`src/rtl/pwm_fade_ctrl.sv`:
```
`default_nettype none
// ============================================================================
//  Module   : pwm_fade_ctrl
//  Purpose  : Trigger-started brightness envelope (up, hold, down, off) that
//             feeds a pwm instance, with its own fade-step tick divider.
//  Revision : 1.0  initial release
// ============================================================================
module pwm_fade_ctrl #(
    parameter int BITS       = 8,
    parameter int TICK_DIV   = 1024,
    parameter int HOLD_TICKS = 16
) (
    input  logic            clk,
    input  logic            reset_n,
    input  logic            trigger,
    input  logic            stop,
    input  logic [BITS-1:0] max_bright,
    input  logic [BITS-1:0] step,
    output logic [BITS-1:0] bright,
    output logic            busy,
    output logic            done
);

    localparam int c_TICK_W    = (TICK_DIV > 2) ? $clog2(TICK_DIV) : 1;
    localparam int c_HOLD_LOAD = (HOLD_TICKS < 1) ? 1 : HOLD_TICKS;
    localparam int c_HOLD_W    = $clog2(c_HOLD_LOAD + 1);

    localparam logic [c_TICK_W-1:0] c_TICK_RELOAD = c_TICK_W'(TICK_DIV - 1);
    localparam logic [c_HOLD_W-1:0] c_HOLD_RELOAD = c_HOLD_W'(c_HOLD_LOAD);
    localparam logic [c_HOLD_W-1:0] c_HOLD_LAST   = c_HOLD_W'(1);
    localparam logic [BITS-1:0]     c_STEP_MIN    = BITS'(1);

    typedef enum logic [1:0] {
        S_IDLE = 2'd0,
        S_UP   = 2'd1,
        S_HOLD = 2'd2,
        S_DOWN = 2'd3
    } state_t;

    state_t              r_state;
    state_t              w_state_nxt;
    logic [BITS-1:0]     r_bright;
    logic [BITS-1:0]     w_bright_nxt;
    logic [BITS-1:0]     r_max;
    logic [BITS-1:0]     w_max_nxt;
    logic [BITS-1:0]     r_step;
    logic [BITS-1:0]     w_step_nxt;
    logic [c_HOLD_W-1:0] r_hold;
    logic [c_HOLD_W-1:0] w_hold_nxt;
    logic [c_TICK_W-1:0] r_tick_cnt;
    logic [c_TICK_W-1:0] w_tick_cnt_nxt;
    logic                r_done;
    logic                w_done_nxt;
    logic                w_tick_reload;

    logic                w_tick;
    logic [BITS:0]       w_sum;
    logic [BITS-1:0]     w_up_val;
    logic [BITS-1:0]     w_down_val;
    logic [BITS-1:0]     w_step_in;

    assign w_tick     = (r_state != S_IDLE) && (r_tick_cnt == '0);
    // Extra carry bit keeps the ramp from wrapping past the peak.
    assign w_sum      = {1'b0, r_bright} + {1'b0, r_step};
    assign w_up_val   = (w_sum > {1'b0, r_max}) ? r_max : w_sum[BITS-1:0];
    assign w_down_val = (r_bright > r_step) ? (r_bright - r_step) : '0;
    assign w_step_in  = (step == '0) ? c_STEP_MIN : step;

    always_comb begin
        w_state_nxt   = r_state;
        w_bright_nxt  = r_bright;
        w_max_nxt     = r_max;
        w_step_nxt    = r_step;
        w_hold_nxt    = r_hold;
        w_done_nxt    = 1'b0;
        w_tick_reload = 1'b0;

        case (r_state)
            S_IDLE: begin
                if (trigger) begin
                    w_max_nxt     = max_bright;
                    w_step_nxt    = w_step_in;
                    w_tick_reload = 1'b1;
                    w_state_nxt   = S_UP;
                end
            end
            S_UP: begin
                if (w_tick) begin
                    w_bright_nxt = w_up_val;
                end
                if (stop) begin
                    w_state_nxt = S_DOWN;
                end else if (w_tick && (w_up_val == r_max)) begin
                    w_hold_nxt  = c_HOLD_RELOAD;
                    w_state_nxt = S_HOLD;
                end
            end
            S_HOLD: begin
                if (stop) begin
                    w_state_nxt = S_DOWN;
                end else if (trigger) begin
                    w_hold_nxt    = c_HOLD_RELOAD;
                    w_tick_reload = 1'b1;
                end else if (w_tick) begin
                    if (r_hold <= c_HOLD_LAST) begin
                        // A zero peak has nothing to ramp down, so the hold
                        // expiry tick doubles as the final down tick.
                        if (r_bright == '0) begin
                            w_done_nxt  = 1'b1;
                            w_state_nxt = S_IDLE;
                        end else begin
                            w_state_nxt = S_DOWN;
                        end
                    end else begin
                        w_hold_nxt = r_hold - c_HOLD_LAST;
                    end
                end
            end
            S_DOWN: begin
                if (w_tick) begin
                    w_bright_nxt = w_down_val;
                end
                if (trigger) begin
                    w_max_nxt     = max_bright;
                    w_step_nxt    = w_step_in;
                    w_tick_reload = 1'b1;
                    w_state_nxt   = S_UP;
                end else if (w_tick && (w_down_val == '0)) begin
                    w_done_nxt  = 1'b1;
                    w_state_nxt = S_IDLE;
                end
            end
            default: begin
                w_state_nxt = S_IDLE;
            end
        endcase
    end

    always_comb begin
        w_tick_cnt_nxt = r_tick_cnt;
        if (w_tick_reload) begin
            w_tick_cnt_nxt = c_TICK_RELOAD;
        end else if (r_state != S_IDLE) begin
            w_tick_cnt_nxt = (r_tick_cnt == '0) ? c_TICK_RELOAD : (r_tick_cnt - 1'b1);
        end
    end

    always_ff @(posedge clk) begin
        if (!reset_n) begin
            r_state    <= S_IDLE;
            r_bright   <= '0;
            r_max      <= '0;
            r_step     <= '0;
            r_hold     <= '0;
            r_tick_cnt <= '0;
            r_done     <= 1'b0;
        end else begin
            r_state    <= w_state_nxt;
            r_bright   <= w_bright_nxt;
            r_max      <= w_max_nxt;
            r_step     <= w_step_nxt;
            r_hold     <= w_hold_nxt;
            r_tick_cnt <= w_tick_cnt_nxt;
            r_done     <= w_done_nxt;
        end
    end

    assign bright = r_bright;
    assign busy   = (r_state != S_IDLE);
    assign done   = r_done;

endmodule
`default_nettype wire
```
`config.mk`:
```
export PLATFORM = asap7
export DESIGN_NAME = pwm_fade_ctrl
export DESIGN_NICKNAME = d
export VERILOG_FILES = /design/src/rtl/pwm_fade_ctrl.sv
export SDC_FILE = /design/constraint.sdc
export NUM_CORES = 1
export LEC_CHECK = 0
export ABC_AREA = 0
export ABC_CLOCK_PERIOD_IN_PS = 1110
export BUFFER_PORTS_ARGS = -buffer_cell BUFx2_ASAP7_75t_R
export CAP_MARGIN = 20
export CORE_MARGIN = 1.2
export CORE_UTILIZATION = 38
export CORNER = BC
export CTS_CLUSTER_DIAMETER = 15
export DETAILED_ROUTE_END_ITERATION = 10
export SYNTH_ARGS = -nofsm -noshare
export SYNTH_HDL_FRONTEND = slang
export SYNTH_SLANG_ARGS = --single-unit
```
`constraint.sdc`:
```
# times in ps, capacitances in fF
create_clock -name clk -period 1110 [get_ports clk]
set_clock_uncertainty 20 [all_clocks]
set_input_delay 222 -clock clk [delete_from_list [all_inputs] [get_ports clk]]
set_output_delay 222 -clock clk [all_outputs]
set_load 0.5 [all_outputs]
```
* Word level (Yosys, flattened, before mapping)
Index checks and enable logic that the tools add are counted.
Storage, ports and cells: output and inout bits 10, flip-flop bits (word level) 42
Operators by class: mux-type cells 38, reductions and logical operators 17, $add $sub $neg 4, equality and inequality tests 17, order comparisons 3
Operator list (number):
- two-way mux 8 bit | 5
- two-way mux 10 bit | 3
- two-way mux 5 bit | 6
- logical NOT 8 bit | 3
- inequality test 3 bit, second input constant | 7
- two-way mux 2 bit | 10
- one-hot mux 8 bit (2 select lines) | 1
- inequality test 2 bit, second input constant | 6
- AND reduction 6 bit | 2
- logical NOT 10 bit | 1
- one-hot mux 5 bit (2 select lines) | 1
- subtractor 10 x 1 -> 10 bit, second input constant | 1
- adder 8 x 8 -> 9 bit | 1
- greater-than comparator 9 x 8 -> 1 bit | 1
- two-way mux 1 bit | 9
- equality test 8 bit | 1
- greater-than comparator 8 bit | 1
- one-hot mux 2 bit (4 select lines) | 1
- nonzero test 2 bit | 4
- subtractor 8 bit | 1
- less-or-equal comparator 5 x 1 -> 1 bit, second input constant | 1
- subtractor 5 x 1 -> 5 bit, second input constant | 1
- equality test 2 bit, second input constant | 2
- one-hot mux 1 bit (2 select lines) | 2
- other kinds (6) | 8

* Longest topological paths before layout
Gate-level depths: netlist (run 1).
depth in word-level cells 8, mapped depth 14

* Worst setup path after synthesis (run 1)
No wires, ideal clock.
kind input to register, start input trigger, end register r_state[1], arrival time 374.3 ps, data required time 1074.7 ps, setup time 15.3 ps, stages on the path 9, buffers on the path 1, setup slack 700.4 ps, path through BUFx2 -> OR3x1 -> INVx1 -> NAND3x1 -> AND4x1 -> OA211x2 -> AOI21x1 -> OR3x1 -> AND3x1
Between the ends: longest elaborated chain between the ends 2
RTL lines:
- from (decl) | line 15 | input logic trigger,
- inequality test 3 bit (no line) (tied with other cells)
- AND reduction 6 bit (no line) or one-hot mux 2 bit (4 select lines) (tied branches)
- to (signal assigned) | line 158 | r_state <= w_state_nxt;
- to (decl) | line 40 | state_t r_state;
Parallel ways exist; a longest one is shown, timed or not. A chain may end at the register's enable or synchronous reset.

* Worst setup path after layout (run 1)
start register r_state[1], end output busy
Between the ends: longest elaborated chain between the ends 1
RTL lines:
- nonzero test 2 bit | line 169 | assign busy = (r_state != S_IDLE);
- to (decl) | line 20 | output logic busy,
Every way passes these cells.

==> flow_summary_export.csv, run 1 <==
group,metric,value,unit
clock_tree,tritoncts,"done",
place,placed_cell_area,53.9,sq um
global_route,grt_first_pass_wirelength,1.76,mm
critical_path,critPathArrivalTime,178,ps
critical_path,crit_required,868,ps
critical_path,start_kind,"register",
layout,drive_gt1_share,36.2,%
timing,slew_headroom,34.2,%
power,combPwrFrac,62.5,%
routing,antenna_left,0,
critical_path,cpPeakStageDelay,80,ps
flow_run,cap_violations,0,
synthesis,synthesis.nets,461,
timing,min_period_over_period,37.9,%
synthesis,avgSynthCellArea,0.119,sq um
floorplan,io_pins,30,
critical_path,critPathCaptureType,"output pin",
floorplan,die_h,14.1,microns
floorplan,initial_core_util,39.4,%
global_route,gr-total-overflow,0,
place,io_buffers,29,
floorplan,coreArea,132,sq um
layout,area_delta_synth_final,5.70,%
power,power.switching,0.180,mW
critical_path,path_cells,"NAND2x1 -> BUFx2",
timing,finalSetupViolCount,0,
synthesis,ys_ff_latch,42,
routing,top_layer_used,"M5",
worst_hold_path,whs_path_depth,2,
clock_tree,numCtsBuffers,5,
place,hpwl,837,microns
timing,final_max_slew_viol_count,0,
timing,rsz0062_at_grt,"false",
status,status,"finished, final reports clean",
power,clkPwrFrac,9.4,%
place,routabilityCongestion,0.605,
synthesis,synth_cell_types,35,
power,cellInternalPower,0.241,mW
critical_path,crit_type,"reg2out",
routing,drc,0,
routing,wire_per_inst,2.13,microns
layout,fill_cells,684,
critical_path,path_buf_inv,1,
clock_tree,htree_levels,2,
layout,fin_area,54.9,sq um
routing,wl_m2,492,microns
worst_hold_path,worstHoldStart,"r_hold[2]",
power,pwr-share-seq,28.1,%
synthesis,yosysSeqAreaShare,23.6,%
timing,tightest_slew,211,ps
routing,first_pass_iters,3,
clock_tree,postCtsSetupBuffers,0,
synthesis,synth_warnings,1,
floorplan,dieWidth,14.1,microns
critical_path,crit_path_max_fanout,18,
clock_tree,cts.sinks,42,
routing,drt-total-wl,1.13,mm
routing,vias_per_cell,7.68,
routing,first_iter_violations,118,
critical_path,slowest_stage,"DFFHQNx1",
timing,min_period,420,ps
clock_tree,ctsResizeCount,0,
critical_path,r2r_start,"bright[0]",
layout,finalNetCount,467,
power,max-vdd-ir-drop,1720,uV
power,powerDensity,7670,nW/um^2
clock_tree,path_clk_slew,20,ps
critical_path,r2r-end,"bright[1]",
power,sw_frac_of_total,42.8,%
floorplan,row_count,42,
clock_tree,ctsRootBufferMaster,"BUFx4",
global_route,grt_max_degree,50,
worst_hold_path,min_to,"r_hold[2]",
routing,wl_m4,94,microns
critical_path,cp_top_family,"flip-flops",
timing,hold_viol,0,
power,power_leakage,36.1,nW
floorplan,die-area,198,sq um
clock_tree,clock_latency,45,ps
global_route,grt_pass1_vias,3607,
worst_hold_path,hold_path_class,"reg2reg",
synthesis,netlist_area,51.9,sq um
clock_tree,hold_buffers,0,
synthesis,syn_inst,438,
clock_tree,cts_buffer_depth,2,
critical_path,r2r_slack,707,ps
routing,num_vias,4061,
routing,wl_m3,520,microns
timing,max_freq,2380,MHz
global_route,grt_use_total,6.91,%
critical_path,r2r_cells,12,
layout,antenna_cells,0,
timing,tns,0,ps
## placed cells by master, fill, tap and decap left out, types with 11 or more instances in the layout
cell,n
NAND2x1,42
DFFHQNx1,42
AND2x2,17
AND4x1,11
OA211x2,35
BUFx2,30
NOR2x1,15
OA21x2,24
OR3x1,16
INVx1,37
AOI21x1,13
AND3x1,29
XNOR2x2,14
AO21x1,35
## Yosys cell counts (all sizes together)
library cell  count  area, sq um
NAND2            42         3.67
OA211            35         4.08
MAJ               9         1.18
AO211             1        0.233
AO31              2        0.467
AO221             5        0.729
OA22              2        0.292
OR5               4        0.467
OR4               8        0.816
AO21             35         3.06
INV              37         1.62
AO32              7        0.816
AND2             17         1.49
XNOR2            19         3.12
NAND3             3        0.481
OR3              16         1.40
OAI22             3        0.437
NOR3              1        0.160
AOI21            13         1.52
OA222             1        0.175
AND4             11         1.12
OAI21             5        0.583
NOR2             15         1.31
FA                3        0.612
AND3             29         2.54
OA21             24         2.45
DFFHQN           42         12.2
OA33              1        0.146
OR2              10        0.875
BUF              30         2.52
XOR2              8         1.28
## state kept, by name, summed over array words and instances (netlist names)
register and flops:
bright 8, done 1, r_hold 5, r_max 8, r_state 2, r_step 8
r_tick_cnt 10
## kinds of logic (layout without fill, tap and decap cells)
logic type                 after synthesis  in the layout  synth area share (%)
buffers and inverters                   67             74                  7.98
DFF                                     42             42                  23.6
AOI/OAI and AO/OA                      134            134                  28.9
xor gates and xnor gates                27             27                  8.48
and+or+nand+nor                        156            156                  27.6
adders and majority gates               12             12                  3.46
## worst min-delay path, delay by kind of cell (launching register included)
kind	cells	cell delay, ps
compound gates	1	5
simple gates	1	14
flops	1	43
## metal layers
metal / vias to the layer above / global-route usage (%)
M6: 0 / 0
M4: 22 / 2.52
M3: 191 / 13.0
M2: 2288 / 16.8
M1: 1560 / -
M7: - / 0
M5: 0 / 1.35
## stage by stage
step	setup slack, ps	total power, mW	hold slack [ps]	utilization [%]	instances
after floorplan	700	0.363	27.0	-	438
after global placement	694	0.381	29.3	41.0	521
after detailed placement	692	0.382	29.7	41.0	521
after CTS	689	0.420	29.9	41.7	529
after global routing	684	0.435	32.1	41.7	529
final	690	0.421	29.3	41.7	529
## area by class of cell
type	instances	area [sq um]	area share (%)
clock buffers	7	0.816	1.49
well taps	84	2.45	4.46
inverters	37	1.62	2.95
flip-flops and latches	42	12.2	22.3
clock inverters	1	0.102	0.186
repair buffers	29	2.11	3.85
multi-input cells	329	35.5	64.7
## power by group through the flow
| stage | clock network [mW] | logic [mW] | registers (mW) |
|---|---|---|---|
| after CTS | 0.0400 | 0.262 | 0.118 |
| after floorplan | 0 | 0.261 | 0.102 |
| after global routing | 0.0415 | 0.274 | 0.120 |
| after global placement | 0 | 0.261 | 0.120 |
| final | 0.0396 | 0.263 | 0.118 |
| after detailed placement | 0 | 0.262 | 0.120 |
## worst max-delay path by stage
| stage | from | to | slack (ps) | cells after the start |
|---|---|---|---|---|
| finish | r_state[1] | busy | 690 | 2 |
| global route | r_state[1] | busy | 684 | 2 |
| CTS | r_state[1] | busy | 689 | 2 |
| detailed placement | trigger | r_state[1] | 692 | 9 |
| global placement | trigger | r_state[1] | 694 | 9 |
| floorplan | trigger | r_state[1] | 700 | 9 |
Power figures use the tool's default switching activity.
==> run 2, diff against run 1 <==
--- a/config.mk
+++ b/config.mk
@@ -6,7 +6,7 @@
 export NUM_CORES = 1
 export LEC_CHECK = 0
 export ABC_AREA = 0
-export ABC_CLOCK_PERIOD_IN_PS = 1110
+export ABC_CLOCK_PERIOD_IN_PS = 340
 export BUFFER_PORTS_ARGS = -buffer_cell BUFx2_ASAP7_75t_R
 export CAP_MARGIN = 20
 export CORE_MARGIN = 1.2
==> constraint.sdc (replaced) <==
# times in ps, capacitances in fF
create_clock -name clk -period 340 [get_ports clk]
set_clock_uncertainty 20 [all_clocks]
set_input_delay 68 -clock clk [delete_from_list [all_inputs] [get_ports clk]]
set_output_delay 68 -clock clk [all_outputs]
set_load 0.5 [all_outputs]
==> flow_summary_export.csv, run 2 (synthesized netlist as in run 1, its figures left out) <==
group,metric,value,unit
place,io_buffers,29,
global_route,grt_max_degree,50,
global_route,gr-total-overflow,0,
status,violations,"setup timing",
floorplan,die-area,198,sq um
routing,wl_m4,104,microns
clock_tree,cts.sinks,42,
clock_tree,htree_levels,2,
critical_path,critPathArrivalTime,366,ps
status,status,"complete, but fails checks",
routing,vias_per_cell,7.20,
routing,num_vias,4155,
clock_tree,clock_latency,45,ps
timing,max_freq,2930,MHz
layout,final_cell_mix,"43 x BUFx3, 41 x NAND2x1, 39 x DFFHQNx1, 35 x INVx1, 35 x OA211x2",
floorplan,dieWidth,14.1,microns
place,hpwl,905,microns
global_route,grt_first_pass_wirelength,1.86,mm
routing,wl_m2,496,microns
timing,min_period,342,ps
critical_path,start_kind,"register",
floorplan,row_count,42,
place,placed_cell_area,58.0,sq um
timing,final_max_slew_viol_count,0,
layout,largest_register_ffs,10,
timing,hold_viol,0,
routing,wire_per_inst,2.03,microns
layout,finalNetCount,515,
global_route,grt_use_total,7.40,%
critical_path,critPathCaptureType,"register",
timing,rsz0062_at_grt,"true",
layout,multi_input_area,35.6,sq um
floorplan,die_h,14.1,microns
power,max-vdd-ir-drop,5670,uV
floorplan,io_pins,30,
critical_path,crit_path_max_fanout,6,
critical_path,crit_type,"reg2reg",
clock_tree,tritoncts,"done",
clock_tree,ctsRootBufferMaster,"BUFx4",
critical_path,crit_required,364,ps
timing,min_period_over_period,100,%
power,powerDensity,24900,nW/um^2
layout,final_common_cell,"BUFx3",
routing,wl_m3,552,microns
routing,drc,0,
global_route,grt_pass1_vias,3737,
layout,area_delta_synth_final,14.6,%
clock_tree,numCtsBuffers,5,
routing,top_layer_used,"M5",
routing,antenna_left,0,
clock_tree,cts_buffer_depth,2,
place,routabilityCongestion,0.586,
layout,drive_gt1_share,44.2,%
layout,antenna_cells,0,
layout,top_register,"r_tick_cnt",
place,dp_worst_setup_slack,-14.4,ps
floorplan,coreArea,132,sq um
layout,final_util,45.2,%
layout,seqCellArea,12.3,sq um
timing,fin_ws,-1.54,ps
flow_run,cap_violations,0,
layout,fill_cells,674,
timing,finalSetupViolCount,3,
floorplan,initial_core_util,39.4,%
power,power_leakage,42.2,nW
clock_tree,path_clk_slew,18,ps
routing,drt-total-wl,1.17,mm
layout,fin_area,59.5,sq um
timing,slew_headroom,61.5,%
routing,first_iter_violations,110,
routing,first_pass_iters,4,
timing,tightest_slew,123,ps
worst_hold_path,hold_path_class,"in2reg",
## run 2: stage by stage
step | std cells | power [mW] | setup TNS [ps] | hold slack, ps
after floorplan | 438 | 1.19 | -142 | 27.0
after global placement | 564 | 1.33 | -73.4 | 29.0
after detailed placement | 564 | 1.33 | -112 | 29.1
after CTS | 576 | 1.48 | -0.161 | 21.6
after global routing | 577 | 1.54 | -95.4 | 20.6
final | 577 | 1.48 | -3.67 | 23.0
## run 2: worst paths after layout
kind	start	endpoint	slack, ps	cells after the start
max	r_step[1]	r_hold[1]	-2	12
min	max_bright[2]	r_max[2]	23	2
min reg2reg	r_hold[2]	r_hold[2]	29	2
max reg2reg	r_step[1]	r_hold[1]	-2	12
## run 2: power breakdown
part / internal [mW] / switching, mW
Sequential: 0.279 / 0.0667
Clock: 0.0659 / 0.0642
Combinational: 0.528 / 0.478
## run 2: repair_timing
item | 4_1_cts | 5_1_grt
setup buffers | 4 | 1
pin swaps | 8 | 8
hold buffers | 0 | 0
cloned | 0 | 1
setup endpoints to repair | 11 | 16
gates resized for setup | 4 | 2
## run 2: final cells by class
type | count | share of cell area, %
inverters | 37 | 2.77
multi-input cells | 329 | 59.9
clock buffers | 8 | 1.57
well taps | 84 | 4.12
flip-flops and latches | 42 | 20.7
repair buffers | 77 | 11.0
## run 2: per-layer routing
metal / up-vias / GRT usage, %
M7: - / 0
M6: 0 / 0
M5: 0 / 1.66
M4: 19 / 2.06
M3: 207 / 14.2
M2: 2275 / 18.0
M1: 1654 / -
## run 2: worst max-delay path: stages, from the launching register on
cell and delay (ps):
DFFHQNx2 56, FAx1 29, INVx1 10, MAJx2 20, MAJx2 25, AO21x1 17
OR5x1 36, OR5x1 35, BUFx3 15, AO21x2 20, AO21x2 22, AO21x1 17
AO32x1 20
==> run 3, diff against run 2 <==
--- a/config.mk
+++ b/config.mk
@@ -9,6 +9,7 @@
 export ABC_CLOCK_PERIOD_IN_PS = 340
 export BUFFER_PORTS_ARGS = -buffer_cell BUFx2_ASAP7_75t_R
 export CAP_MARGIN = 20
+export CORE_ASPECT_RATIO = 0.7
 export CORE_MARGIN = 1.2
 export CORE_UTILIZATION = 38
 export CORNER = BC
==> flow_summary_export.csv, run 3 (synthesized netlist as in run 1, its figures left out) <==
group,metric,value,unit
critical_path,crit_required,363,ps
routing,first_pass_iters,4,
global_route,gr-total-overflow,0,
layout,largest_register_ffs,10,
floorplan,initial_core_util,39.6,%
critical_path,critPathArrivalTime,366,ps
floorplan,die_h,12.2,microns
floorplan,coreArea,131,sq um
routing,first_iter_violations,118,
timing,final_max_slew_viol_count,0,
timing,finalSetupViolCount,5,
power,power_leakage,42.0,nW
global_route,grt_pass1_vias,3794,
flow_run,cap_violations,0,
status,violations,"setup timing",
clock_tree,htree_levels,2,
clock_tree,clock_latency,44,ps
floorplan,io_pins,30,
status,status,"complete, but fails checks",
floorplan,dieWidth,16.4,microns
timing,max_freq,2920,MHz
layout,area_delta_synth_final,13.4,%
place,routabilityCongestion,0.594,
routing,wire_per_inst,2.17,microns
floorplan,die-area,199,sq um
global_route,grt_max_degree,50,
routing,vias_per_cell,7.59,
timing,slew_headroom,59.8,%
critical_path,crit_path_max_fanout,6,
critical_path,critPathCaptureType,"register",
critical_path,start_kind,"register",
routing,wl_m4,148,microns
clock_tree,numCtsBuffers,5,
place,hpwl,948,microns
global_route,grt_use_total,7.31,%
power,max-vdd-ir-drop,4750,uV
floorplan,row_count,35,
global_route,grt_first_pass_wirelength,1.89,mm
timing,fin_ws,-3.01,ps
routing,wl_m3,496,microns
routing,wl_m2,556,microns
routing,drc,0,
layout,finalNetCount,510,
clock_tree,ctsRootBufferMaster,"BUFx4",
timing,tightest_slew,129,ps
place,dp_worst_setup_slack,-12.6,ps
routing,drt-total-wl,1.21,mm
clock_tree,path_clk_slew,20,ps
power,powerDensity,25200,nW/um^2
layout,top_register,"r_tick_cnt",
critical_path,crit_type,"reg2reg",
clock_tree,cts.sinks,42,
timing,rsz0062_at_grt,"true",
routing,top_layer_used,"M5",
routing,antenna_left,0,
layout,final_cell_mix,"40 x NAND2x1, 40 x DFFHQNx1, 36 x INVx1, 35 x OA211x2, 34 x BUFx3",
routing,num_vias,4235,
timing,hold_viol,0,
timing,min_period_over_period,101,%
layout,drive_gt1_share,43.6,%
timing,min_period,343,ps
clock_tree,tritoncts,"done",
layout,antenna_cells,0,
place,io_buffers,29,
worst_hold_path,hold_path_class,"in2reg",
clock_tree,cts_buffer_depth,2,
timing,fin_hold_ws,22.9,ps
[run 3: repair_timing]
action / CTS / global route
pin swaps: 6 / 7
gates cloned: 1 / 0
resized for setup: 5 / 2
setup buffers: 3 / 0
hold buffers: 0 / 0
endpoints found under the setup margin: 5 / 14
[run 3: where the power goes]
group	internal (mW)	total, mW	switching [mW]
clock	0.0614	0.129	0.0675
sequential	0.279	0.348	0.0697
combinational	0.522	1.01	0.484
[run 3: per-layer routing]
| metal | track usage (%) | vias up |
|---|---|---|
| M1 | - | 1645 |
| M2 | 20.2 | 2323 |
| M3 | 12.2 | 254 |
| M4 | 2.49 | 13 |
| M5 | 0.823 | 0 |
| M6 | 0 | 0 |
| M7 | 0 | - |
[run 3: per-stage QoR]
step                total power, mW  TNS, ps  util, %  area (sq um)  cells
floorplan                      1.19     -142        -          52.0    438
global placement               1.32    -31.2     43.8          57.4    546
detailed placement             1.33    -52.6     43.8          57.4    546
CTS                            1.47        0     44.8          58.8    558
global route                   1.53    -74.4     44.9          58.9    558
finish                         1.48    -10.4     44.9          58.9    558
[run 3: final timing paths]
check                            endpoint  depth (start not counted)           from  slack (ps)
worst max-delay path            bright[5]                         12      bright[1]          -3
worst min-delay path             r_max[2]                          2  max_bright[2]          23
worst min register to register  r_hold[2]                          2      r_hold[2]          30
worst max register to register  bright[5]                         12      bright[1]          -3
[run 3: final cells by class]
cell class	instances	area [sq um]
fillers	654	72.3
multi-input cells	329	35.7
flip-flops and latches	42	12.3
repair buffers	72	6.30
well taps	70	2.04
inverters	37	1.63
clock buffers	7	0.816
clock inverters	1	0.102
[run 3: critical path, cell delays in order (launching register included)]
cell,delay (ps)
DFFHQNx1,44
BUFx6f,19
OA211x2,28
OR3x2,32
OA21x2,22
XNOR2x1,21
XNOR2x1,20
OR5x1,42
NAND2x2,14
BUFx2,22
AND3x1,22
AOI21x1,9
OA211x2,23
